File: src/rtl/audio_out_streamer.sv
// audio_out_streamer
//
// Captures 128-bit vector stores aimed at OUT_BASE into a small FIFO and
// plays them out one SAMPLE_W-bit lane per sample-rate tick over a
// valid/ready handshake toward the DAC. Lane 0 of a vector goes out first;
// the vector is popped once its last lane has been emitted.
//
// Ports:
//   clk           system clock, all state updates on the rising edge
//   reset         synchronous, active-low; clears every register
//   enable        1 = tick counter runs and samples are emitted
//   wren_b        vector store strobe from the processor
//   addr_b        vector store address; only OUT_BASE is accepted
//   data_b        vector store data; lane k = data_b[SAMPLE_W*k +: SAMPLE_W]
//   stall_req     FIFO full (level == DEPTH), combinational
//   sample_out    current sample toward the DAC
//   sample_valid  sample_out holds an unconsumed sample
//   sample_ready  DAC accepts the sample when valid && ready
//   fifo_level    number of vectors stored
//   status        sticky {late, underrun, overflow}
//   clear_status  synchronous clear of status; a same-cycle set wins

module audio_out_streamer #(
    parameter int unsigned DEPTH    = 4,
    parameter int unsigned SAMPLE_W = 16,
    parameter int unsigned TICK_DIV = 1042,
    parameter logic [31:0] OUT_BASE = 32'h0000_0400
) (
    input  logic                         clk,
    input  logic                         reset,
    input  logic                         enable,
    input  logic                         wren_b,
    input  logic [31:0]                  addr_b,
    input  logic [127:0]                 data_b,
    output logic                         stall_req,
    output logic [SAMPLE_W-1:0]          sample_out,
    output logic                         sample_valid,
    input  logic                         sample_ready,
    output logic [$clog2(DEPTH+1)-1:0]   fifo_level,
    output logic [2:0]                   status,
    input  logic                         clear_status
);

    localparam int unsigned LANES  = 128 / SAMPLE_W;
    localparam int unsigned LANE_W = (LANES > 1) ? $clog2(LANES) : 1;
    localparam int unsigned PTR_W  = $clog2(DEPTH);
    localparam int unsigned LVL_W  = $clog2(DEPTH + 1);
    localparam int unsigned CNT_W  = $clog2(TICK_DIV);

    // Status bit positions
    localparam int unsigned StOverflow = 0;
    localparam int unsigned StUnderrun = 1;
    localparam int unsigned StLate     = 2;

    // ------------------------------------------------------------------
    // State
    // ------------------------------------------------------------------
    logic [127:0]          mem_q [DEPTH];
    logic [PTR_W-1:0]      wr_ptr_q, wr_ptr_d;
    logic [PTR_W-1:0]      rd_ptr_q, rd_ptr_d;
    logic [LVL_W-1:0]      level_q, level_d;
    logic [LANE_W-1:0]     lane_q, lane_d;
    logic [CNT_W-1:0]      cnt_q, cnt_d;
    logic [SAMPLE_W-1:0]   sample_q, sample_d;
    logic                  valid_q, valid_d;
    logic [2:0]            status_q, status_d;

    // ------------------------------------------------------------------
    // Decoded events
    // ------------------------------------------------------------------
    logic                  addr_hit;
    logic                  full;
    logic                  empty;
    logic                  push;
    logic                  push_drop;
    logic                  tick;
    logic                  slot_free;
    logic                  emit;
    logic                  pop;
    logic                  underrun_ev;
    logic                  late_ev;
    logic [LANES-1:0][SAMPLE_W-1:0] head_vec;
    logic [SAMPLE_W-1:0]   head_lane;

    always_comb begin
        addr_hit    = wren_b && (addr_b == OUT_BASE);
        full        = (level_q == LVL_W'(DEPTH));
        empty       = (level_q == '0);
        // Acceptance uses the pre-edge level, so a full FIFO rejects a store
        // even if it pops on the same edge.
        push        = addr_hit && !full;
        push_drop   = addr_hit && full;
        tick        = enable && (cnt_q == CNT_W'(TICK_DIV - 1));
        // The output register may be reloaded if it is empty or being drained
        // on this very edge.
        slot_free   = !valid_q || sample_ready;
        emit        = tick && slot_free && !empty;
        pop         = emit && (lane_q == LANE_W'(LANES - 1));
        underrun_ev = tick && slot_free && empty;
        late_ev     = tick && !slot_free;
    end

    // Reinterpret the head vector as an array of lanes for selection.
    always_comb begin
        head_vec  = mem_q[rd_ptr_q];
        head_lane = head_vec[lane_q];
    end

    // ------------------------------------------------------------------
    // Next-state logic
    // ------------------------------------------------------------------
    always_comb begin
        cnt_d = cnt_q;
        if (!enable) begin
            cnt_d = '0;
        end else if (cnt_q == CNT_W'(TICK_DIV - 1)) begin
            cnt_d = '0;
        end else begin
            cnt_d = cnt_q + CNT_W'(1);
        end
    end

    always_comb begin
        wr_ptr_d = wr_ptr_q;
        rd_ptr_d = rd_ptr_q;
        level_d  = level_q;
        lane_d   = lane_q;

        if (push) begin
            wr_ptr_d = wr_ptr_q + PTR_W'(1);
        end

        if (emit) begin
            if (pop) begin
                rd_ptr_d = rd_ptr_q + PTR_W'(1);
                lane_d   = '0;
            end else begin
                lane_d   = lane_q + LANE_W'(1);
            end
        end

        unique case ({push, pop})
            2'b10:   level_d = level_q + LVL_W'(1);
            2'b01:   level_d = level_q - LVL_W'(1);
            default: level_d = level_q;
        endcase
    end

    always_comb begin
        sample_d = sample_q;
        valid_d  = valid_q;

        if (valid_q && sample_ready) begin
            valid_d = 1'b0;
        end
        if (emit) begin
            sample_d = head_lane;
            valid_d  = 1'b1;
        end else if (underrun_ev) begin
            // sample_out keeps the last value; only valid drops.
            valid_d = 1'b0;
        end
    end

    always_comb begin
        status_d = clear_status ? 3'b000 : status_q;
        if (push_drop) begin
            status_d[StOverflow] = 1'b1;
        end
        if (underrun_ev) begin
            status_d[StUnderrun] = 1'b1;
        end
        if (late_ev) begin
            status_d[StLate] = 1'b1;
        end
    end

    // ------------------------------------------------------------------
    // Registers
    // ------------------------------------------------------------------
    always_ff @(posedge clk) begin
        if (!reset) begin
            wr_ptr_q <= '0;
            rd_ptr_q <= '0;
            level_q  <= '0;
            lane_q   <= '0;
            cnt_q    <= '0;
            sample_q <= '0;
            valid_q  <= 1'b0;
            status_q <= 3'b000;
        end else begin
            wr_ptr_q <= wr_ptr_d;
            rd_ptr_q <= rd_ptr_d;
            level_q  <= level_d;
            lane_q   <= lane_d;
            cnt_q    <= cnt_d;
            sample_q <= sample_d;
            valid_q  <= valid_d;
            status_q <= status_d;
        end
    end

    // Storage needs no reset: after reset the level is zero, so no stale
    // entry is ever read out.
    always_ff @(posedge clk) begin
        if (reset && push) begin
            mem_q[wr_ptr_q] <= data_b;
        end
    end

    // ------------------------------------------------------------------
    // Outputs
    // ------------------------------------------------------------------
    always_comb begin
        stall_req    = full;
        sample_out   = sample_q;
        sample_valid = valid_q;
        fifo_level   = level_q;
        status       = status_q;
    end

endmodule

File: config.mk
export PLATFORM = asap7
export DESIGN_NAME = audio_out_streamer
export DESIGN_NICKNAME = d
export VERILOG_FILES = /design/src/rtl/audio_out_streamer.sv
export SDC_FILE = /design/constraint.sdc
export NUM_CORES = 1
export LEC_CHECK = 0
export BUFFER_PORTS_ARGS = -buffer_cell BUFx2_ASAP7_75t_R
export CORE_UTILIZATION = 35
export CORNER = TC
export CTS_CLUSTER_SIZE = 12
export DETAILED_ROUTE_END_ITERATION = 10
export PLACE_DENSITY_LB_ADDON = 0.1
export SYNTH_ARGS = -nofsm -noshare
export SYNTH_HDL_FRONTEND = slang
export SYNTH_SLANG_ARGS = --single-unit
File: constraint.sdc
# times in ps, capacitances in fF
create_clock -name clk -period 910 [get_ports clk]
set_input_delay 182 -clock clk [delete_from_list [all_inputs] [get_ports clk]]
set_output_delay 182 -clock clk [all_outputs]
set_load 5 [all_outputs]
==> results by group, run 1 <==
Final layout
  • Most frequent cells in the layout: NAND2x1, DFFHQNx1, OA21x2
  • Fin area: 399 um2
  • # nets final: just over 3k
  • Ant diodes: 0
  • Commonest non-fill, non-tap cell in the layout: NAND2x1
  • Share of cells above drive strength 1: 0.386
  • Filler cells: between 4k and 5k
  • Syn-to-layout area delta: 5.66%

Power
  • Pwr Density: between 3000 and 4000 nW/um2
  • Peak VDD IR: roughly 0.0023 V
  • Static Leak: ~440 nW

Min path
  • HP Class: flop to flop
  • Worst hold start: sample_out[11]$_SDFFE_PN0P_

Clock network
  • Htree depth: 2
  • CTS tree: done
  • Clk sinks: approximately 560
  • Post CTS Setup Buffer Count: 0
  • Clock Latency Late Sink: between 100 and 150 ps
  • CTS buffer count: 52
  • CTS clock-pin slew for the worst setup and hold paths: 12 ps
  • Clock Root Buffer: BUFx8
  • Post-cts sizing count: 0
  • CTS Hold Bufs: 0
  • Longest Clk Path Bufs: 3

Die
  • Core ar.: between 1000 and 1500 um2
  • Die height: 34.9 um
  • Die area: about 1200 um2
  • Row cnt: about 120
  • Initial core utilization: 0.352
  • IO Count: 190
  • Die Wd: 34.9 um

Critical path
  • Slowest stage cell on the critical path: DFFHQNx3
  • CP most frequent cell: OAI22x1
  • Crit path kind: flop to flop
  • Critical Path Sink Type: flop
  • Worst reg2reg path depth: 7
  • Critical Path RT: 1000 ps
  • Flop2flop setup slack: approximately 300 ps
  • Worst setup SP type: flop
  • Critical path endpoint: sample_out[0]$_SDFFE_PN0P_
  • Crit Reg-Reg Endpoint: sample_out[0]$_SDFFE_PN0P_
  • Crit-path cells: INVx3, BUFx3, AND3x1, OA211x2, OR4x1, OAI22x1, OAI22x1
  • Crit. path cell count: 7
  • CP bufs+invs: 2
  • Max incr delay on CP: around 140 ps
  • Crit path DAT: ~700 ps
  • Critical-path maximum fanout: between 50 and 60
  • CP top delay family: buffers and inverters

Place
  • DPL Wire Length: between 6 and 7 mm
  • GPL Wtd Cong: roughly 0.55
  • Input/output buffers: approximately 190
  • Area after DPL: 381 um2

Yosys
  • Synth cell types: 32
  • Compound-cell area share of the yosys netlist: 0.253
  • Synth top area cells: DFFHQNx1, NAND2x1, OA21x2
  • Post-Syn Area per Cell: roughly 0.13 um2
  • Syn Nets: slightly above 3k
  • Synth top area share: 0.428
  • Simple-gate share of the synthesized area: 0.229
  • Synth warnings: 1
  • Yosys top cell by area: DFFHQNx1
  • Synth Instances: between 2k and 3k
  • Yosys reg bits: 555
  • Sequential fraction of the synthesis area: 0.428
  • Syn Std Cell Area: between 300 and 400 um2
  • XOR/XNOR Fraction of Synth Area: 0.00297
  • Area share of fa/ha/maj cells after synthesis: 0
  • Combinational family with the most area after synthesis: compound AO/OA/AOI/OAI gates

Route
  • DRT iter0 DRCs: between 400 and 500
  • Routed WL: between 9 and 10 mm
  • DR vias: 24.9k
  • M3 WL: approximately 4.3 mm
  • Wire length per cell: slightly below 3 um
  • Wl on M2: between 4 and 5 mm
  • Post-route ant nets: 0
  • Via/cell ratio: between 7 and 8
  • DR WL M4: 665 um
  • Drt drc: 0
  • Pre-antenna DRT Iters: 4

STA
  • Slew @ Worst Pin: about 260 ps
  • Setup TNS: 0 ps
  • Clock period minus worst slack: around 610 ps
  • Final hold violation count: 0
  • Fmax: 1.64 GHz
  • Period Utilization, post-route: 0.669
  • Relative slew slack: 0.179
  • Max-slew violations: 0
  • Clock Skews: roughly 11 ps
  • Unrepaired setup endpoints after global routing: no
  • Final setup viols: 0

Global route
  • Overall Global Routing Usage: 0.0897
  • Total grt overflow: 0
  • First-pass GRT wire length: 13.6 mm
  • Largest net degree at the start of global routing: roughly 130
  • Vias in the first global route: 22.3k

Flow run
  • Total of max-cap violations: 0

Status
  • Status: completed
## registers in the layout, indices dropped and copies added, names as in the netlist, named ones only
register	cells
sample_valid	1
cnt_q	11
status	3
sample_out	16
lane_q	3
wr_ptr_q	2
fifo_level	3
mem_q	512
rd_ptr_q	2
## where the power goes
part           internal (mW)  leakage (nW)  switching [mW]  total, mW
clock network          0.391          26.9           0.283      0.674
logic                 0.0105           295          0.0142     0.0250
registers              0.726           118        0.000263      0.726
## metrics by stage
stage	hold slack, ps	std cells	utilization	total power, mW	setup slack [ps]
2_1_floorplan	50.2	2864	-	0.748	419
3_3_place_gp	52.4	3166	0.355	0.770	282
3_5_place_dp	53.0	3166	0.355	0.770	276
4_1_cts	53.1	3231	0.372	1.44	297
5_1_grt	54.4	3232	0.372	1.46	280
6_report	52.9	3232	0.372	1.43	301
## metal layers
metal / share of wire / global-route usage
M2: 0.44 / 0.221
M3: 0.46 / 0.171
M4: 0.071 / 0.0253
M5: 0.031 / 0.0218
M6: 0 / 0
M7: 0 / 0
## worst min path at each step
stage / cells after the start / slack, ps / endpoint
2_1_floorplan: 1 / 50 / sample_out[14]$_SDFFE_PN0P_
3_3_place_gp: 1 / 52 / sample_out[8]$_SDFFE_PN0P_
3_5_place_dp: 1 / 53 / sample_out[11]$_SDFFE_PN0P_
4_1_cts: 1 / 53 / sample_out[11]$_SDFFE_PN0P_
5_1_grt: 1 / 54 / sample_out[11]$_SDFFE_PN0P_
6_report: 1 / 53 / sample_out[11]$_SDFFE_PN0P_
## worst reg2reg max path, stage delays in order (launching register included)
cell      delay (ps)
DFFHQNx3         136
INVx3            105
BUFx3             92
AND3x1            91
OA211x2           73
OR4x1             57
OAI22x1           26
OAI22x1           14
## logic make-up (layout without fill, tap and decap cells)
logic type	after synthesis	after routing
buffers and inverters	440	505
AO/OA/AOI/OAI	889	889
XOR/XNOR	7	7
flip-flops	555	555
AND/OR/NAND/NOR	973	973
## final cells by class
cell class | count | area (um2) | area share
multi-input cells | 1869 | 183 | 0.459
flip-flops and latches | 555 | 162 | 0.405
repair buffers | 223 | 18.1 | 0.0453
clock buffers | 62 | 16.9 | 0.0424
inverters | 217 | 9.56 | 0.0240
well taps | 303 | 8.84 | 0.0221
clock inverters | 3 | 0.642 | 0.00161
## Yosys cell counts
| cell type | n |
|---|---|
| AOI211x1 | 3 |
| AO21x1 | 77 |
| OR3x1 | 43 |
| BUFx4f | 3 |
| XOR2x2 | 2 |
| NAND3x1 | 4 |
| OA21x2 | 546 |
| NOR2x1 | 10 |
| NAND2x1 | 698 |
| OR2x2 | 15 |
| AND2x2 | 91 |
| OR4x1 | 43 |
| OAI21x1 | 14 |
| AOI22x1 | 28 |
| AND5x1 | 2 |
| INVx1 | 217 |
| OR4x2 | 1 |
| BUFx6f | 18 |
| AO221x1 | 6 |
| OA211x2 | 180 |
| AOI221x1 | 3 |
| BUFx12f | 26 |
| OR5x1 | 10 |
| AND4x1 | 9 |
| AOI21x1 | 4 |
| XNOR2x2 | 5 |
| BUFx2 | 133 |
| BUFx3 | 43 |
| AO32x1 | 2 |
| DFFHQNx1 | 555 |
| OAI22x1 | 26 |
| AND3x1 | 47 |
No activity file was read; power rests on OpenSTA's default activity.
==> run 2: changes to the inputs <==
- ABC_AREA: default -> 1
- clock period: 910 -> 510 ps (I/O delays scaled with it)
==> run 2 against run 1 <==
  * The flow now finishes with violations (slew limit)
  * Power rose by 82%
  * Combinational power grew to 3.0 times the previous value
  * Synthesized cell count up 21%
  * Clock power up 81%
  * Utilization rose by 0.46 points
  * Clock skew decreased by 1.0 ps
  * Sequential share of layout area decreased by 5.4 points
  * Critical path depth rose by 1
  * Area after synthesis increased by 14%
  * Non-clock buffer count increased by 56
  * Register-to-register slack worse by 250 ps
  * First-iteration DRC count is 20% lower
==> results by group, run 2 <==
Final layout
  • Most frequent cells in the layout: OAI21x1, INVx1, DFFHQNx1
  • Commonest non-fill, non-tap cell in the layout: OAI21x1
  • # nets final: 3,718 (+21%)
  • Syn-to-layout area delta: 6.48%
  • Share of cells above drive strength 1: 0.253 (-0.134)
  • Max reg flops: 512 (unchanged)
  • Largest register by flop count: mem_q
  • Ant diodes: 0 (unchanged)

Clock network
  • CTS Hold Bufs: 0 (unchanged)
  • Post-cts sizing count: 0 (unchanged)
  • Longest Clk Path Bufs: 3 (unchanged)
  • Post CTS Setup Buffer Count: 0 (unchanged)
  • Htree depth: 2 (unchanged)
  • Clk sinks: 555 (unchanged)
  • CTS tree: done
  • CTS buffer count: 52 (unchanged)
  • Clock Latency Late Sink: 106 ps (about the same)
  • CTS clock-pin slew for the worst setup and hold paths: 13 ps (about the same)
  • Clock Root Buffer: BUFx8

Die
  • Die area: 1380 um2 (+14%)
  • IO Count: 190 (unchanged)
  • Die height: 37.2 um (+6.6%)
  • Core ar.: 1220 um2 (+14%)
  • Initial core utilization: 0.354 (+0.00160)
  • Row cnt: 129 (+6.6%)
  • Die Wd: 37.2 um (+6.6%)

STA
  • Setup TNS: 0 ps (unchanged)
  • Slew @ Worst Pin: 353 ps (+89.8 ps)
  • Clock period minus worst slack: 458 ps (-150 ps)
  • Final setup viols: 0 (unchanged)
  • Clock Skews: 10.2 ps (-1.03 ps)
  • Final hold violation count: 0 (unchanged)
  • Fmax: 2.18 GHz (+33%)
  • Unrepaired setup endpoints after global routing: no
  • Period Utilization, post-route: 0.898 (+0.229)
  • Max-slew violations: 35 (+35)
  • Relative slew slack: -0.102 (-0.280)
  • Final worst slack: 51.9 ps (-250 ps)

Yosys
  • Synth warnings: 1 (unchanged)
  • Yosys top cell by area: DFFHQNx1
  • Synth cell types: 33 (+3.1%)
  • Synth top area cells: DFFHQNx1, OAI21x1, OA21x2
  • Sequential fraction of the synthesis area: 0.374 (-0.0542)
  • Ys async rst share: 0 (unchanged)
  • Most common cell in the netlist: OAI21x1
  • Post-Syn Area per Cell: 0.125 um2 (-5.4%)
  • Syn Std Cell Area: 433 um2 (+14%)
  • Synth top area share: 0.374 (-0.0542)
  • Syn Nets: 3,633 (+20%)
  • Most used DFF post-synth: DFFHQNx1
  • Synth Instances: 3,467 (+21%)
  • Yosys reg bits: 555 (unchanged)
  • Synth cell count leaders: OAI21x1, INVx1, DFFHQNx1, OA21x2, AO21x1

Route
  • Via/cell ratio: 7.46 (-3.1%)
  • Wire length per cell: 2.79 um (-3.2%)
  • Drt drc: 0 (unchanged)
  • Post-route ant nets: 0 (unchanged)
  • DRT iter0 DRCs: 342 (-20%)
  • Wl on M2: 4.54 mm (+11%)
  • Pre-antenna DRT Iters: 4 (unchanged)
  • DR vias: 29.0k (+17%)
  • DR WL M4: 618 um (-7.1%)
  • M3 WL: 5.39 mm (+27%)
  • Routed WL: 10.8 mm (+16%)

Power
  • Peak VDD IR: 0.00325 V (+42%)
  • Static Leak: 498 nW (+13%)
  • Pwr Density: 5640 nW/um2 (+58%)

Place
  • DPL Wire Length: 7.20 mm (+19%)
  • Input/output buffers: 189 (unchanged)
  • GPL Wtd Cong: 0.548 (-0.18%)
  • Pre-CTS WS: 78.2 ps (-198 ps)

Min path
  • HP Class: primary input to flop

Global route
  • Overall Global Routing Usage: 0.0936 (+0.00388)
  • First-pass GRT wire length: 16.1 mm (+18%)
  • Largest net degree at the start of global routing: 129 (+3.2%)
  • Vias in the first global route: 27.0k (+21%)
  • Total grt overflow: 0 (unchanged)

Flow run
  • Total of max-cap violations: 0 (unchanged)

Critical path
  • Critical Path Sink Type: flop
  • Max incr delay on CP: 96 ps (-40 ps)
  • Crit path DAT: 548 ps (-151 ps)
  • Crit path kind: flop to flop
  • Critical Path RT: 600 ps (-400 ps)
  • Worst setup SP type: flop
  • Slowest stage cell on the critical path: DFFHQNx3
  • Crit-path cells: BUFx10, OA21x2, OA21x2, OAI21x1, AO21x1, AOI21x1, OAI21x1, AOI21x1
  • Critical-path maximum fanout: 108 (+89%)

Status
  • Status: complete, but fails checks
  • Failing checks: slew limit
run 2: cells by family after synthesis:
group           share of synthesized area
compound gates                      0.359
xor+xnor                         0.000371
buf+inv                             0.121
flops                               0.374
simple gates                        0.146
run 2: metal layers:
layer | global-route usage | share of wire
M7 | 0 | 0
M6 | 0 | 0
M5 | 0.0193 | 0.027
M4 | 0.0161 | 0.057
M3 | 0.197 | 0.50
M2 | 0.220 | 0.42
run 2: through the flow:
stage	utilization	hold WS [ps]	instances	area (um2)	power, mW
floorplan	-	57.1	3467	433	1.37
global placement	0.362	57.6	3821	443	1.41
detailed placement	0.362	59.0	3821	443	1.41
CTS	0.377	18.3	3886	461	2.62
global route	0.377	21.2	3886	461	2.66
finish	0.377	30.5	3886	461	2.60
run 2: final cells by class:
class	instances	area [um2]
fill	6038	762
inverter	653	28.8
multi-input combinational	2011	218
sequential	555	162
clock buffer	63	17.2
timing repair buffer	279	24.3
clock inverter	2	0.729
tap	323	9.42
run 2: critical path, delay by kind of cell, from the launching register on:
kind / cells / cell delay [ps]
compound gates: 7 / 188
buf+inv: 1 / 45
flops: 1 / 96
run 2: where the power goes:
part / internal (mW) / switching, mW
sequential: 1.30 / 0.000314
combinational: 0.0220 / 0.0519
clock: 0.709 / 0.514
total: 2.03 / 0.567
run 2: path summary, 6_finish.rpt:
path / to / from / cells past startpoint / slack, ps
worst max-delay path: sample_out[1]$_SDFFE_PN0P_ / flop / 8 / 52
worst min-delay path: mem_q[1][62]$_DFFE_PP_ / data_b[62] / 3 / 30
worst max register to register: sample_out[1]$_SDFFE_PN0P_ / flop / 8 / 52
worst min register to register: flop / rd_ptr_q[1]$_SDFFE_PN0P_ / 1 / 55
==> run 3: changes to the inputs <==
- CORE_UTILIZATION: 35 -> 45
==> run 3 against run 2 <==
  * The flow now finishes without violations
  * Utilization increased by 10 points
  * Via count fell by 0.63%
  * Critical path depth fell by 1
  * Fmax rose by 13%
  * Combinational power is 1% lower
  * Clock power is essentially flat
  * Clock skew up 0.077 ps
  * Die area is 21% lower
  * Non-clock buffer count decreased by 22
  * Sequential cell count stayed put
  * Hold slack improved by 1.5 ps
  * Sequential power barely moved
  * Critical endpoint is now sample_out[6]$_SDFFE_PN0P_
==> results by group, run 3 (synthesized netlist as in run 2, its figures left out) <==
Status
  • Status: completed

Critical path
  • CP most frequent cell: AOI21x1
  • Critical-path maximum fanout: 34 (-69%)
  • Critical Path Sink Type: flop
  • Crit path DAT: 496 ps (-53 ps)
  • Worst setup SP type: flop
  • CP bufs+invs: 2 (+1)
  • Crit-path cells: INVx3, NOR2x1, INVx1, OA21x2, AOI21x1, OAI21x1, AOI21x1
  • Max incr delay on CP: 92 ps (-5 ps)
  • Crit path kind: flop to flop
  • CP top delay family: buffers and inverters
  • Slowest stage cell on the critical path: DFFHQNx2
  • Critical Path RT: 601 ps (about the same)

Die
  • Die height: 33.0 um (-11%)
  • Initial core utilization: 0.454 (+0.100)
  • Die area: 1090 um2 (-21%)
  • Core ar.: 952 um2 (-22%)
  • IO Count: 190 (unchanged)
  • Die Wd: 33.0 um (-11%)
  • Row cnt: 114 (-12%)

Route
  • Post-route ant nets: 0 (unchanged)
  • Wire length per cell: 2.62 um (-6.0%)
  • Via/cell ratio: 7.53 (+0.93%)
  • DR vias: 28.8k (-0.63%)
  • Pre-antenna DRT Iters: 5 (+1)
  • Drt drc: 0 (unchanged)
  • Routed WL: 10.0 mm (-7.5%)
  • DRT iter0 DRCs: 313 (-8.5%)

Global route
  • Overall Global Routing Usage: 0.111 (+0.0170)
  • Vias in the first global route: 26.8k (-0.89%)
  • First-pass GRT wire length: 15.1 mm (-6.3%)
  • Total grt overflow: 0 (unchanged)
  • Largest net degree at the start of global routing: 233 (+81%)

STA
  • Final setup viols: 0 (unchanged)
  • Setup TNS: 0 ps (unchanged)
  • Fmax: 2.47 GHz (+13%)
  • Fin Hold WS: 32.0 ps (+1.55 ps)
  • Clock period minus worst slack: 405 ps (-53.4 ps)
  • Final worst slack: 105 ps (+53.4 ps)
  • Period Utilization, post-route: 0.794 (-0.105)
  • Unrepaired setup endpoints after global routing: no
  • Max-slew violations: 0 (-100%)
  • Relative slew slack: 0.143 (+0.244)
  • Final hold violation count: 0 (unchanged)
  • Slew @ Worst Pin: 274 ps (-78.2 ps)
  • Clock Skews: 10.3 ps (+0.0771 ps)

Final layout
  • Largest register by flop count: mem_q
  • Share of cells above drive strength 1: 0.248 (-0.00486)
  • Fin area: 458 um2 (-0.53%)
  • Most frequent cells in the layout: OAI21x1, INVx1, DFFHQNx1
  • Core Util, Final: 0.481 (+0.104)
  • Commonest non-fill, non-tap cell in the layout: OAI21x1
  • Max reg flops: 512 (unchanged)
  • Ant diodes: 0 (unchanged)
  • Filler cells: 4,962 (-18%)
  • # nets final: 3,696 (-0.59%)
  • Syn-to-layout area delta: 5.91%

Clock network
  • CTS tree: done
  • Post CTS Setup Buffer Count: 0 (unchanged)
  • Clock Root Buffer: BUFx8
  • Clk sinks: 555 (unchanged)
  • Longest Clk Path Bufs: 3 (unchanged)
  • Clock Latency Late Sink: 105 ps (about the same)
  • CTS buffer count: 52 (unchanged)
  • Post-cts sizing count: 0 (unchanged)
  • Htree depth: 2 (unchanged)
  • CTS Hold Bufs: 0 (unchanged)
  • CTS clock-pin slew for the worst setup and hold paths: 13 ps (about the same)

Flow run
  • Total of max-cap violations: 0 (unchanged)

Power
  • Peak VDD IR: 0.00272 V (-16%)
  • Static Leak: 496 nW (-0.45%)
  • Pwr Density: 5630 nW/um2 (about the same)

Place
  • DPL Wire Length: 6.49 mm (-9.8%)
  • Area after DPL: 440 um2 (-0.53%)
  • Pre-CTS WS: 79.1 ps (+0.943 ps)
  • GPL Wtd Cong: 0.563 (+2.7%)
  • Input/output buffers: 189 (unchanged)

Min path
  • HP Class: primary input to flop
-- run 3: cell count changes in the layout (fill, tap and decap cells not counted), sizes merged --
cell / change
BUF: -23
-- run 3: cell type report --
type,count,area (um2),area share
repair buffers,257,23.0,0.0502
inverters,653,28.8,0.0627
multi-input cells,2011,218,0.477
flip-flops and latches,555,162,0.353
clock inverters,2,0.729,0.00159
well taps,286,8.34,0.0182
clock buffers,62,17.2,0.0375
-- run 3: power by group --
| group | switching [mW] | internal [mW] |
|---|---|---|
| combinational | 0.0510 | 0.0220 |
| sequential | 0.000309 | 1.30 |
| clock | 0.501 | 0.707 |
-- run 3: worst register-to-register path, stage delays in order, from the launching register on --
cell      delay [ps]
DFFHQNx2          92
INVx3             78
NOR2x1            79
INVx1             57
OA21x2            40
AOI21x1           14
OAI21x1           19
AOI21x1           13
-- run 3: worst paths after layout --
check / from / end / slack (ps) / depth (start not counted)
setup / recovery: lane_q[0]$_SDFFE_PN0P_ / sample_out[6]$_SDFFE_PN0P_ / 105 / 7
hold / removal: data_b[59] / mem_q[2][59]$_DFFE_PP_ / 32 / 3
setup reg to reg: lane_q[0]$_SDFFE_PN0P_ / sample_out[6]$_SDFFE_PN0P_ / 105 / 7
hold reg to reg: rd_ptr_q[1]$_SDFFE_PN0P_ / flop / 58 / 1
-- run 3: per-stage QoR --
| step | instances | total power [mW] |
|---|---|---|
| after floorplan | 3467 | 1.37 |
| after global placement | 3762 | 1.41 |
| after detailed placement | 3762 | 1.41 |
| after CTS | 3826 | 2.60 |
| after global routing | 3826 | 2.64 |
| final | 3826 | 2.58 |
-- run 3: layer usage --
layer / routed length [um] / vias up / track usage / part of all wire
M5: 234 / 0 / 0.0180 / 0.023
M1: - / 11200 / - / -
M3: 5010 / 1275 / 0.234 / 0.50
M4: 694 / 205 / 0.0206 / 0.069
M6: 0 / 0 / 0 / 0
M2: 4100 / 16100 / 0.263 / 0.41
M7: 0 / - / 0 / 0
